--- src/rtl/prog_delay_timer.sv ---
// Multi-channel programmable delay timer: each channel counts a latched delay
// down to zero and emits a one-cycle time_out pulse, in one-shot or periodic mode.

module prog_delay_timer_ch #(
  parameter int WIDTH = 14
) (
  input  logic             clk,
  input  logic             rst,
  input  logic [WIDTH-1:0] n,
  input  logic             start,
  input  logic             stop,
  input  logic             periodic,
  input  logic             hold,
  output logic             time_out,
  output logic             busy,
  output logic [WIDTH-1:0] count
);

  typedef enum logic {IDLE = 1'b0, RUN = 1'b1} state_t;

  state_t           state;
  logic [WIDTH-1:0] reload;
  logic             mode;

  // Priority: stop > hold > start > countdown. time_out defaults low so the
  // pulse is always exactly one cycle wide.
  always_ff @(posedge clk or posedge rst) begin
    if (rst) begin
      state    <= IDLE;
      count    <= '0;
      reload   <= '0;
      mode     <= 1'b0;
      time_out <= 1'b0;
    end else begin
      time_out <= 1'b0;
      if (stop) begin
        state <= IDLE;
      end else if (!hold) begin
        if (start) begin
          count  <= n;
          reload <= n;
          mode   <= periodic;
          state  <= RUN;
        end else if (state == RUN) begin
          if (count != '0) begin
            count <= count - 1'b1;
          end else begin
            time_out <= 1'b1;
            if (mode) count <= reload;
            else      state <= IDLE;
          end
        end
      end
    end
  end

  assign busy = (state == RUN);

endmodule

module prog_delay_timer #(
  parameter int WIDTH    = 14,
  parameter int CHANNELS = 4
) (
  input  logic                      clk,
  input  logic                      rst,
  input  logic [CHANNELS*WIDTH-1:0] n,
  input  logic [CHANNELS-1:0]       start,
  input  logic [CHANNELS-1:0]       stop,
  input  logic [CHANNELS-1:0]       periodic,
  input  logic                      hold,
  output logic [CHANNELS-1:0]       time_out,
  output logic [CHANNELS-1:0]       busy,
  output logic [CHANNELS*WIDTH-1:0] count
);

  for (genvar i = 0; i < CHANNELS; i++) begin : g_ch
    prog_delay_timer_ch #(.WIDTH(WIDTH)) u_ch (
      .clk      (clk),
      .rst      (rst),
      .n        (n[i*WIDTH +: WIDTH]),
      .start    (start[i]),
      .stop     (stop[i]),
      .periodic (periodic[i]),
      .hold     (hold),
      .time_out (time_out[i]),
      .busy     (busy[i]),
      .count    (count[i*WIDTH +: WIDTH])
    );
  end

endmodule

--- config.mk ---
export PLATFORM = asap7
export DESIGN_NAME = prog_delay_timer
export DESIGN_NICKNAME = d
export VERILOG_FILES = /design/src/rtl/prog_delay_timer.sv
export SDC_FILE = /design/constraint.sdc
export NUM_CORES = 1
export LEC_CHECK = 0
export BUFFER_PORTS_ARGS = -buffer_cell BUFx2_ASAP7_75t_R
export CAP_MARGIN = 25
export CELL_PAD_IN_SITES_DETAIL_PLACEMENT = 0
export CELL_PAD_IN_SITES_GLOBAL_PLACEMENT = 2
export CORE_MARGIN = 1
export CORE_UTILIZATION = 41
export CORNER = WC
export CTS_CLUSTER_SIZE = 20
export DETAILED_ROUTE_END_ITERATION = 16
export GPL_TIMING_DRIVEN = 0
export PLACE_DENSITY_LB_ADDON = 0.08
export SYNTH_ARGS = -nofsm -noshare
export SYNTH_HDL_FRONTEND = slang
export SYNTH_SLANG_ARGS = --single-unit
--- constraint.sdc ---
# times in ps, capacitances in fF
create_clock -name clk -period 1315 [get_ports clk]
set_input_delay 65.75 -clock clk [delete_from_list [all_inputs] [get_ports clk]]
set_output_delay 65.75 -clock clk [all_outputs]
set_load 1 [all_outputs]
**Word-level counts from Yosys, hierarchy flattened**

Index checks and enable logic that the tools add are counted.

- Register bits after elaboration: 124
- Bits in latches: 0
- Memory bits (writable): 0
- Memory bits (read-only): 0
- Output and inout port bits: 64
- Logic and storage cells: 113
- Memories: 0

- Add/subtract/negate cells: 4
- Multiply operators: 0
- Divide/modulo/power cells: 0
- $lt $le $gt $ge: 0
- Equality and inequality tests: 4
- Shift-type cells: 0
- Muxes and demuxes: 60
- Bitwise gates (word level): 5
- Reduce and logical (&&, ||, !) cells: 20

Operators by type and width:

| cell | count |
|---|---|
| 2-to-1 mux 14 bit | 16 |
| nonzero test 14 bit | 4 |
| subtractor 14 x 1 -> 14 bit (second input constant) | 4 |
| 2-to-1 mux 1 bit | 44 |
| AND reduction 4 bit | 4 |
| AND reduction 3 bit | 4 |
| nonzero test 3 bit | 4 |
| inequality test 2 bit (second input constant) | 4 |
| nonzero test 2 bit | 4 |
| NOT 1 bit | 5 |

**Logic depth before layout (Yosys ltp)**

Gate-level depths: netlist (run 1).

- Word-level depth: 6
- Depth in mapped cells: 9

**Modules after synthesis**

From an unflattened synthesis (run 1), not the netlist that was laid out.

- Cells, all modules: 768
- Area, all modules: 110.750 um^2

Modules (own cells, without submodules):

| module | instances | cells an instance | area each (um^2) | sequential area each (um^2) |
|---|---|---|---|---|
| prog_delay_timer_ch | 4 | 192 | 27.687 | 11.751 |

**Worst setup path after synthesis (run 1)**

Ideal clock, no wire load.

- Kind: reg2reg
- From: register g_ch[2].u_ch.count[0]
- To: register g_ch[2].u_ch.count[7]
- Arrival: 403.5 ps
- Required time: 1,274.9 ps
- Slack: 871.4 ps
- Cell stages (with the launch flop): 10
- Buffers on the path: 4
- Clock period less this slack: 443.6 ps
- Cells stage by stage: DFFASRHQNx1 -> AND4x1 -> BUFx6f -> AND3x1 -> BUFx6f -> AO32x1 -> BUFx6f -> BUFx12f -> AOI21x1 -> AOI22x1

- Word-level cells in the longest chain between the ends: 4
- Elaborated cells on any way between the ends: 7
- Those cells by class: add/sub (1); mux (3); reduce/logical (3)

RTL lines:

| item | RTL line | source |
|---|---|---|
| start, declared | 16 | `output logic [WIDTH-1:0] count` |
| start signal, assigned | 40 | `count <= n;` |
| start signal, assigned | 46 | `count <= count - 1'b1;` |
| start signal, assigned | 49 | `if (mode) count <= reload;` |
| subtractor 14 x 1 -> 14 bit / nonzero test 14 bit (equally long branches) | 46, 45 |  |
| 2-to-1 mux 14 bit | 45 | `if (count != '0) begin` |
| 2-to-1 mux 14 bit | 44 | `end else if (state == RUN) begin` |
| 2-to-1 mux 14 bit | 39 | `if (start) begin` |

Parallel ways exist; a longest one is shown, timed or not. The select of a mux whose other input is x is not followed.
A chain may end at the register's enable or synchronous reset.

**Worst setup path after layout (run 1)**

- From: register g_ch[1].u_ch.count[0]
- To: register g_ch[1].u_ch.count[12]

- Word-level cells in the longest chain between the ends: 4
- Elaborated cells on any way between the ends: 7
- Those cells by class: add/sub (1); mux (3); reduce/logical (3)

RTL lines:

| item | RTL line |
|---|---|
| start, declared | 16 |
| start signal, assigned | 40 |
| start signal, assigned | 46 |
| start signal, assigned | 49 |
| subtractor 14 x 1 -> 14 bit / nonzero test 14 bit (equally long branches) | 46, 45 |
| 2-to-1 mux 14 bit | 45 |
| 2-to-1 mux 14 bit | 44 |
| 2-to-1 mux 14 bit | 39 |

Parallel ways exist; a longest one is shown, timed or not. The select of a mux whose other input is x is not followed.

==> flow_summary.yaml, run 1 <==
placed_design:
  place_congestion: 0.550
  placed_cell_area_um2: 127
  dp_cells: 1138
  io_buffers: 132
  post-dp-hpwl_um: 1870
worst_setup_path:
  reg2reg_depth: 7
  worst_path_dominant_cell_family: "buffers and inverters"
  end_kind: "register"
  startpoint_type: "register"
  worst-path-buf-inv: 3
  critical_path.reg2reg.endpoint: "g_ch[1].u_ch.count[12]"
  crit_arrival_ps: 582
  critPathKind: "register to register"
  cp_common_cell: "BUFx3"
  path_max_fanout: 10
  critPathMaxStageDelay_ps: 115
  crit_slowest_cell: "DFFASRHQNx1"
  required_ps: 1405
  path_cells: "AND4x1 -> BUFx3 -> AND3x1 -> BUFx3 -> AOI21x1 -> BUFx3 -> AO22x2"
  ff2ff_setup_slack_ps: 823
  r2r-start: "g_ch[1].u_ch.count[0]"
sta:
  finalMaxSlewViolations: 0
  finalCritPeriodShare_pct: 37.5
  max_freq_mhz: 2030
  hold_violations: 0
  finalSetupViolCount: 0
  slew_headroom_pct: 50.2
  fin_worst_skew_ps: 9.30
  worst_pin_slew_ps: 159
  period_minus_slack_ps: 492
  rsz0062_at_grt: "false"
  fin_setup_tns_ps: 0
  worst_hold_slack_ps: 4.74
layout:
  nets: 1203
  n_fill_cell: 1453
  n_antenna_cell: 0
  drive_above_1_share_pct: 40.7
  post-route-cell-area_um2: 139
  final_util_pct: 54.0
  syn2layout_area_growth_pct: 28.7
  final_cells: 1259
route:
  vias: 8750
  wl_per_cell_um: 2.12
  drc: 0
  wirelength_um: 2680
  drt_pass1_iterations: 3
  drt_iter0_drc: 228
  drtAntennaViolNets: 0
  via_per_inst: 6.95
logic_synthesis:
  ys_seq_elements: 124
  synth_compound_area_share_pct: 28.6
  synth_area_per_cell_um2: 0.142
  ys_warn_count: 1
  synth-main-ff-cell: "DFFASRHQNx1"
  synth_xor_area_share_pct: 2.08
  synth_comb_area_leader: "compound AO/OA/AOI/OAI gates"
  seq_area_frac_synth_pct: 43.5
  synth_fa_ha_area_share_pct: 0
  netlist_instances: 762
  syn_area_um2: 108
  synth.distinct_cells: 38
  synth-simple-area-share_pct: 17.6
  ys_async_sr_fraction_pct: 100
hold_path:
  hold_path_class: "input port to register"
  min_path_cells: 3
  worstHoldEndpoint: "g_ch[1].u_ch.reload[7]"
  hold_start: "n[21]"
pwr:
  p_comb_share_pct: 30.7
  p_leak_nw: 1340
  netSwitchingPower_mw: 0.0960
  clockPowerShare_pct: 29.8
  vdd_drop_max_uv: 1260
  p_per_area_nw_per_um2: 2190
  p_int_mw: 0.206
  share_seq_of_total_power_pct: 39.5
  swShare_pct: 31.6
global_routing:
  grt_max_degree: 37
  gr-usage-all-layers_pct: 9.68
  grt_pass1_vias: 8021
  overflow: 0
  grt_pass1_wl_um: 4090
outcome:
  outcome: "completed"
floorplanning:
  die_w_um: 18.2
  die_area_um2: 332
  core_um2: 257
  start_util_pct: 42.0
  row_count: 59
  die_y_um: 18.2
  io-pin-count: 135
cts:
  htreeDepth: 4
  post_cts_resized: 0
  postCtsSetupRepairBufs: 0
  clock_path_buffers: 2
  clk-insertion-delay-late_ps: 124
  root_buffer: "BUFx4"
  clock_sinks: 124
  cts-hold-fix-buffers: 70
  clk_pin_slew_ps: 23
  cts_buffers: 17
  cts_tree: "built"
job:
  cap_violations: 0
==> power groups by stage <==
stage	sequential (mW)	combinational (mW)	clock (mW)
floorplan	0.119	0.0668	0
global placement	0.122	0.0887	0
detailed placement	0.121	0.0898	0
CTS	0.120	0.0928	0.0910
global route	0.121	0.0985	0.0939
finish	0.120	0.0934	0.0904
==> cell usage after synthesis, types with 7 or more instances <==
cell           n  share of area [%]
OAI21x1        9               0.97
AND3x1        35                2.8
OA22x2         8                1.1
NAND2x1       85                6.9
AO32x1        16                1.7
AO21x1        54                4.4
OR3x1         13                1.1
AO221x1       13                1.8
AOI21x1       39                4.2
XNOR2x2       14                2.1
INVx1         91                3.7
AND2x2        23                1.9
OA211x2        9               0.97
BUFx3         11               0.89
OA21x2        85                8.0
DFFASRHQNx1  124                 44
BUFx2         36                2.4
AO22x1         9                1.1
AOI22x1       13                1.8
AND4x1        23                2.2
OAI22x1        7               0.95
==> per-layer routing <==
metal | GRT usage, % | vias up | routed length, um
M7 | 0 | - | 0
M1 | - | 3270 | -
M3 | 19.1 | 440 | 1290
M5 | 2.20 | 0 | 78
M4 | 2.61 | 92 | 202
M2 | 23.7 | 4948 | 1100
M6 | 0 | 0 | 0
==> cells in the final DEF (no fill, tap or decap), types with 4 or more instances in the layout <==
cell type    instances
OR3x1               13
BUFx6f               5
XNOR2x2             14
AOI22x1             13
DFFASRHQNx1        124
NAND2x1             85
AO21x1              54
AOI21x1             39
AOI211x1             5
OA21x2              85
BUFx10              18
AND2x2              23
BUFx3               11
OA211x2              9
NOR2x1               5
OR4x1                5
AND4x1              23
BUFx2              262
NAND3x1              4
OA22x2               8
INVx1               90
AO22x1               9
OAI21x1              9
AND3x1              35
AO221x1             13
AO32x1              16
TIEHIx1            124
OAI22x1              7
==> logic make-up after synthesis <==
logic type,Yosys count
AOI/OAI and AO/OA,272
and+or+nand+nor,205
buffers and inverters,146
DFF,124
xor gates and xnor gates,14
other,1
==> worst max path at each step <==
stage,start,endpoint,slack (ps),depth (start not counted)
CTS,g_ch[1].u_ch.count[0],g_ch[1].u_ch.count[12],826,7
global route,g_ch[3].u_ch.count[0],g_ch[3].u_ch.count[8],808,7
global placement,rst,g_ch[1].u_ch.reload[5],425,2
floorplan,rst,g_ch[0].u_ch.busy,661,1
finish,g_ch[1].u_ch.count[0],g_ch[1].u_ch.count[12],823,7
detailed placement,g_ch[1].u_ch.count[0],g_ch[1].u_ch.count[12],831,7
==> through the flow <==
stage | worst slack, ps | power [mW]
finish | 823 | 0.304
global route | 808 | 0.314
CTS | 826 | 0.304
detailed placement | 831 | 0.211
global placement | 425 | 0.211
floorplan | 661 | 0.186
==> flip-flops by register name, summed over array words and instances (netlist names) <==
name,count
g_ch.u_ch.reload,56
g_ch.u_ch.mode,4
g_ch.u_ch.time_out,4
g_ch.u_ch.count,56
g_ch.u_ch.busy,4
==> area by class of cell <==
type | count | area, um2 | area share, %
Inverter | 91 | 4.02 | 2.90
Clock inverter | 5 | 0.408 | 0.294
Clock buffer | 23 | 4.37 | 3.15
Timing Repair Buffer | 228 | 17.4 | 12.5
Buffer | 55 | 4.81 | 3.46
Multi-Input combinational cell | 491 | 52.1 | 37.5
Tie cell | 124 | 5.42 | 3.90
Sequential cell | 124 | 47.0 | 33.8
Tap cell | 118 | 3.44 | 2.48
==> worst min-delay path: cells and delay by family <==
family,cells,cell delay [ps]
AOI/OAI and AO/OA,1,35
buffers and inverters,2,52
Power figures use the tool's default switching activity.
==> inputs of run 2 (changes only) <==
--- a/config.mk
+++ b/config.mk
@@ -5,12 +5,13 @@
 export SDC_FILE = /design/constraint.sdc
 export NUM_CORES = 1
 export LEC_CHECK = 0
+export ABC_AREA = 1
 export BUFFER_PORTS_ARGS = -buffer_cell BUFx2_ASAP7_75t_R
 export CAP_MARGIN = 25
 export CELL_PAD_IN_SITES_DETAIL_PLACEMENT = 0
 export CELL_PAD_IN_SITES_GLOBAL_PLACEMENT = 2
 export CORE_MARGIN = 1
-export CORE_UTILIZATION = 41
+export CORE_UTILIZATION = 38
 export CORNER = WC
 export CTS_CLUSTER_SIZE = 20
 export DETAILED_ROUTE_END_ITERATION = 16
==> constraint.sdc (replaced) <==
# times in ps, capacitances in fF
create_clock -name clk -period 475 [get_ports clk]
set_input_delay 23.75 -clock clk [delete_from_list [all_inputs] [get_ports clk]]
set_output_delay 23.75 -clock clk [all_outputs]
set_load 1 [all_outputs]
==> flow_summary.yaml, run 2 <==
hold_path:
  min_path_cells: 5
  hold_path_class: "input port to register"
sta:
  period_minus_slack_ps: 462
  worst_hold_slack_ps: 4.82
  slew_headroom_pct: 65.6
  rsz0062_at_grt: "false"
  finalSetupViolCount: 0
  worst_pin_slew_ps: 110
  fin_worst_skew_ps: 7.41
  finalCritPeriodShare_pct: 97.2
  max_freq_mhz: 2170
  hold_violations: 0
  finalMaxSlewViolations: 0
  fin_ws_ps: 13.3
route:
  drc: 0
  drt_iter0_drc: 124
  vias: 9403
  drt_pass1_iterations: 3
  wirelength_um: 2830
  drtAntennaViolNets: 0
  wl_per_cell_um: 1.84
  via_per_inst: 6.13
logic_synthesis:
  synth_top_area_share_pct: 40.6
  synth.most_common_cell: "DFFASRHQNx1"
  netlist_instances: 858
  ys_async_sr_fraction_pct: 100
  synth_common_cells: "124 x DFFASRHQNx1, 98 x NOR2x1, 95 x AOI21x1"
  synth_area_per_cell_um2: 0.135
  synth_area_leaders: "DFFASRHQNx1 41%, AOI21x1 9.6%, OAI21x1 8.4%"
  seq_area_frac_synth_pct: 40.6
  synth.distinct_cells: 34
  synth-main-ff-cell: "DFFASRHQNx1"
  ys_warn_count: 1
  syn_area_um2: 116
  ys_seq_elements: 124
  synth_area_leader_cell: "DFFASRHQNx1"
worst_setup_path:
  reg2reg_depth: 9
  startpoint_type: "register"
  critPathKind: "register to register"
  required_ps: 566
  path_cells: "AND4x1 -> NAND2x1 -> NOR2x2 -> INVx3 -> OAI21x1 -> BUFx6f -> BUFx12f -> AOI21x1 -> AOI21x1"
  crit_slowest_cell: "DFFASRHQNx1"
  cp_common_cell: "AOI21x1"
  end_kind: "register"
  path_max_fanout: 10
  crit_arrival_ps: 553
  critPathMaxStageDelay_ps: 116
cts:
  cts_buffers: 17
  clk_pin_slew_ps: 22
  clock_sinks: 124
  clock_path_buffers: 2
  clk-insertion-delay-late_ps: 126
  root_buffer: "BUFx4"
  htreeDepth: 4
  cts_tree: "built"
floorplanning:
  row_count: 64
  start_util_pct: 38.6
  die_area_um2: 379
  die_y_um: 19.5
  die_w_um: 19.5
  io-pin-count: 135
  core_um2: 300
layout:
  final_cell_mix: "427 x BUFx2, 124 x DFFASRHQNx1, 124 x TIEHIx1"
  largest_registers: "g_ch.u_ch.count (56), g_ch.u_ch.reload (56)"
  n_antenna_cell: 0
  n_fill_cell: 1779
  layout_commonest_cell: "BUFx2"
  syn2layout_area_growth_pct: 38.3
  nets: 1465
  final_cells: 1535
  drive_above_1_share_pct: 42.8
  final_util_pct: 53.4
placed_design:
  dp_cells: 1241
  io_buffers: 130
  pre_cts_slack_ps: -31.2
  post-dp-hpwl_um: 1940
  place_congestion: 0.540
global_routing:
  gr-usage-all-layers_pct: 9.33
  grt_pass1_wl_um: 4480
  grt_pass1_vias: 9120
  grt_max_degree: 48
  overflow: 0
pwr:
  power.total_mw: 0.953
  p_per_area_nw_per_um2: 5940
  vdd_drop_max_uv: 1800
  p_leak_nw: 1630
outcome:
  outcome: "completed"
job:
  cap_violations: 0
run 2: cell types whose count changed after synthesis, moves of 22 or more:
cell,change
AND2x2,+60
AND3x1,-27
AO21x1,+22
AOI21x1,+56
NOR2x1,+93
OA21x2,-80
OAI21x1,+74
run 2: per-layer routing:
| metal | track usage, % | wire length, um | vias to the layer above |
|---|---|---|---|
| M1 | - | - | 3717 |
| M2 | 21.3 | 1180 | 5236 |
| M3 | 19.0 | 1400 | 356 |
| M4 | 2.53 | 155 | 94 |
| M5 | 2.58 | 88 | 0 |
| M6 | 0 | 0 | 0 |
| M7 | 0 | 0 | - |
run 2: layout make-up:
class / count / area, um2 / share of cell area [%]
multi-input cells: 600 / 60.9 / 38.0
repair buffers: 394 / 29.4 / 18.4
inverters: 88 / 4.17 / 2.60
plain buffers: 45 / 4.11 / 2.56
flip-flops and latches: 124 / 47.0 / 29.3
clock inverters: 2 / 0.146 / 0.0909
tie cells: 124 / 5.42 / 3.38
clock buffers: 30 / 5.41 / 3.37
well taps: 128 / 3.73 / 2.33
run 2: worst max-delay path: cells and delay by family, from the launching register on:
kind            cells  cell delay [ps]
compound gates      3               68
buf+inv             3               97
flops               1              116
simple gates        3              141
run 2: final timing paths:
path	startpoint	endpoint	slack, ps
setup / recovery	g_ch[2].u_ch.count[9]	g_ch[2].u_ch.count[1]	13
hold / removal	start[0]	g_ch[0].u_ch.count[7]	5
setup reg to reg	g_ch[2].u_ch.count[9]	g_ch[2].u_ch.count[1]	13
hold reg to reg	g_ch[3].u_ch.reload[7]	g_ch[3].u_ch.reload[7]	106
max in group asynchronous	rst	g_ch[0].u_ch.reload[2]	391
min in group asynchronous	rst	g_ch[1].u_ch.mode	20
run 2: repair_timing:
action,CTS,global route
hold buffers,225,5
endpoints found under the hold margin,192,7
endpoints found under the setup margin,52,50
pin swaps,2,6
setup buffers,11,21
run 2: through the flow:
stage               TNS (ps)  area [um2]
CTS                        0         158
global placement       -1043         135
detailed placement      -887         135
floorplan                  0         121
finish                     0         160
global route               0         160
run 2: power breakdown:
part	switching [mW]	leakage, nW	internal [mW]
Sequential	0.0456	293	0.266
Combinational	0.176	1220	0.183
Clock	0.0991	111	0.181
run 2: kinds of logic after synthesis:
family | after synthesis | synth area share, %
buf+inv | 133 | 6.99
compound gates | 269 | 25.4
simple gates | 318 | 25.2
xor+xnor | 13 | 1.80
flops | 124 | 40.6
other cells | 1 | 0.0377
==> inputs of run 3 (changes only) <==
--- a/config.mk
+++ b/config.mk
@@ -16,6 +16,7 @@
 export CTS_CLUSTER_SIZE = 20
 export DETAILED_ROUTE_END_ITERATION = 16
 export GPL_TIMING_DRIVEN = 0
+export HOLD_SLACK_MARGIN = 15.0
 export PLACE_DENSITY_LB_ADDON = 0.08
 export SYNTH_ARGS = -nofsm -noshare
 export SYNTH_HDL_FRONTEND = slang
==> flow_summary.yaml, run 3 (same netlist as run 2, synthesis figures left out) <==
outcome:
  outcome: "completed"
hold_path:
  min_path_cells: 5
  hold_path_class: "input port to register"
sta:
  fin_ws_ps: 19.8
  finalMaxSlewViolations: 0
  rsz0062_at_grt: "false"
  slew_headroom_pct: 65.6
  finalSetupViolCount: 0
  finalCritPeriodShare_pct: 95.8
  worst_hold_slack_ps: 20.6
  fin_setup_tns_ps: 0
  hold_violations: 0
  fin_worst_skew_ps: 7.62
  worst_pin_slew_ps: 110
  max_freq_mhz: 2200
  period_minus_slack_ps: 455
route:
  drt_pass1_iterations: 3
  drtAntennaViolNets: 0
  drt_iter0_drc: 114
  wirelength_um: 2910
  wl_per_cell_um: 1.81
  drc: 0
  via_per_inst: 6.08
  vias: 9744
layout:
  n_fill_cell: 1758
  nets: 1533
  syn2layout_area_growth_pct: 42.6
  largest_registers: "g_ch.u_ch.count (56), g_ch.u_ch.reload (56)"
  final_cell_mix: "495 x BUFx2, 124 x DFFASRHQNx1, 124 x TIEHIx1"
  layout_commonest_cell: "BUFx2"
  n_antenna_cell: 0
  drive_above_1_share_pct: 45.4
floorplanning:
  start_util_pct: 38.6
  io-pin-count: 135
  row_count: 64
  die_y_um: 19.5
  die_w_um: 19.5
  die_area_um2: 379
  core_um2: 300
job:
  cap_violations: 0
cts:
  clock_sinks: 124
  htreeDepth: 4
  root_buffer: "BUFx4"
  cts_buffers: 17
  clock_path_buffers: 2
  clk_pin_slew_ps: 23
  clk-insertion-delay-late_ps: 126
  cts_tree: "built"
pwr:
  netSwitchingPower_mw: 0.324
  p_per_area_nw_per_um2: 5830
  swShare_pct: 33.6
  p_comb_share_pct: 38.5
  vdd_drop_max_uv: 1800
  p_leak_nw: 1690
  p_int_mw: 0.638
  share_seq_of_total_power_pct: 32.4
  clockPowerShare_pct: 29.1
worst_setup_path:
  startpoint_type: "register"
  crit_arrival_ps: 553
  end_kind: "register"
  reg2reg_depth: 10
  required_ps: 573
  path_max_fanout: 10
  critPathKind: "register to register"
global_routing:
  grt_pass1_wl_um: 4540
  grt_max_degree: 48
  gr-usage-all-layers_pct: 9.44
  grt_pass1_vias: 9264
  overflow: 0
placed_design:
  post-dp-hpwl_um: 1940
  pre_cts_slack_ps: -31.2
  io_buffers: 130
  place_congestion: 0.540
[run 3: worst paths after layout]
check | startpoint | endpoint | slack, ps
worst max-delay path | g_ch[2].u_ch.count[0] | g_ch[2].u_ch.count[0] | 20
worst min-delay path | start[1] | g_ch[1].u_ch.count[2] | 21
worst max register to register | g_ch[2].u_ch.count[0] | g_ch[2].u_ch.count[0] | 20
worst min register to register | g_ch[3].u_ch.reload[7] | g_ch[3].u_ch.reload[7] | 106
max in group asynchronous | rst | g_ch[0].u_ch.reload[2] | 361
min in group asynchronous | rst | g_ch[1].u_ch.mode | 48
[run 3: layout make-up]
cell class / count / area [um2] / share of cell area [%]
plain buffers: 45 / 4.11 / 2.49
clock buffers: 30 / 5.41 / 3.27
clock inverters: 2 / 0.146 / 0.0882
inverters: 88 / 4.17 / 2.52
multi-input cells: 600 / 60.9 / 36.9
flip-flops and latches: 124 / 47.0 / 28.4
well taps: 128 / 3.73 / 2.26
tie cells: 124 / 5.42 / 3.28
repair buffers: 462 / 34.4 / 20.8
[run 3: worst max-delay path, stage by stage, from the launching register on]
cell and delay, ps:
DFFASRHQNx1 106, NAND2x2 37, NOR2x2 29, AND2x4 41
NAND2x2 28, NOR2x2 31, INVx3 23, OAI21x1 24
BUFx4f 48, AND2x2 41, AOI21x1 17
[run 3: power groups by stage]
stage / clock network, mW / registers, mW / logic, mW
floorplan: 0 / 0.313 / 0.244
global placement: 0 / 0.321 / 0.305
detailed placement: 0 / 0.319 / 0.308
CTS: 0.286 / 0.314 / 0.357
global route: 0.293 / 0.315 / 0.392
finish: 0.281 / 0.312 / 0.371
[run 3: routing by layer]
metal	global-route usage, %	routed length (um)	share of wire, %	vias up
M1	-	-	-	3853
M2	21.5	1190	41	5424
M3	19.3	1460	50	373
M4	2.56	163	5.6	94
M5	2.68	89	3.1	0
M6	0	0	0	0
M7	0	0	0	-
[run 3: what timing repair did]
item / CTS / global route
setup buffers: 11 / 26
pin swaps: 2 / 6
hold endpoints to repair: 248 / 58
hold buffers: 258 / 35
setup endpoints to repair: 52 / 49
[run 3: stage by stage]
step	utilization (%)	cells	area (um2)	power (mW)
after global placement	44.8	1239	135	0.626
after CTS	53.5	1542	161	0.956
after global routing	55.0	1603	165	1.00
after floorplan	-	981	121	0.558
after detailed placement	45.0	1241	135	0.627
final	55.0	1603	165	0.963
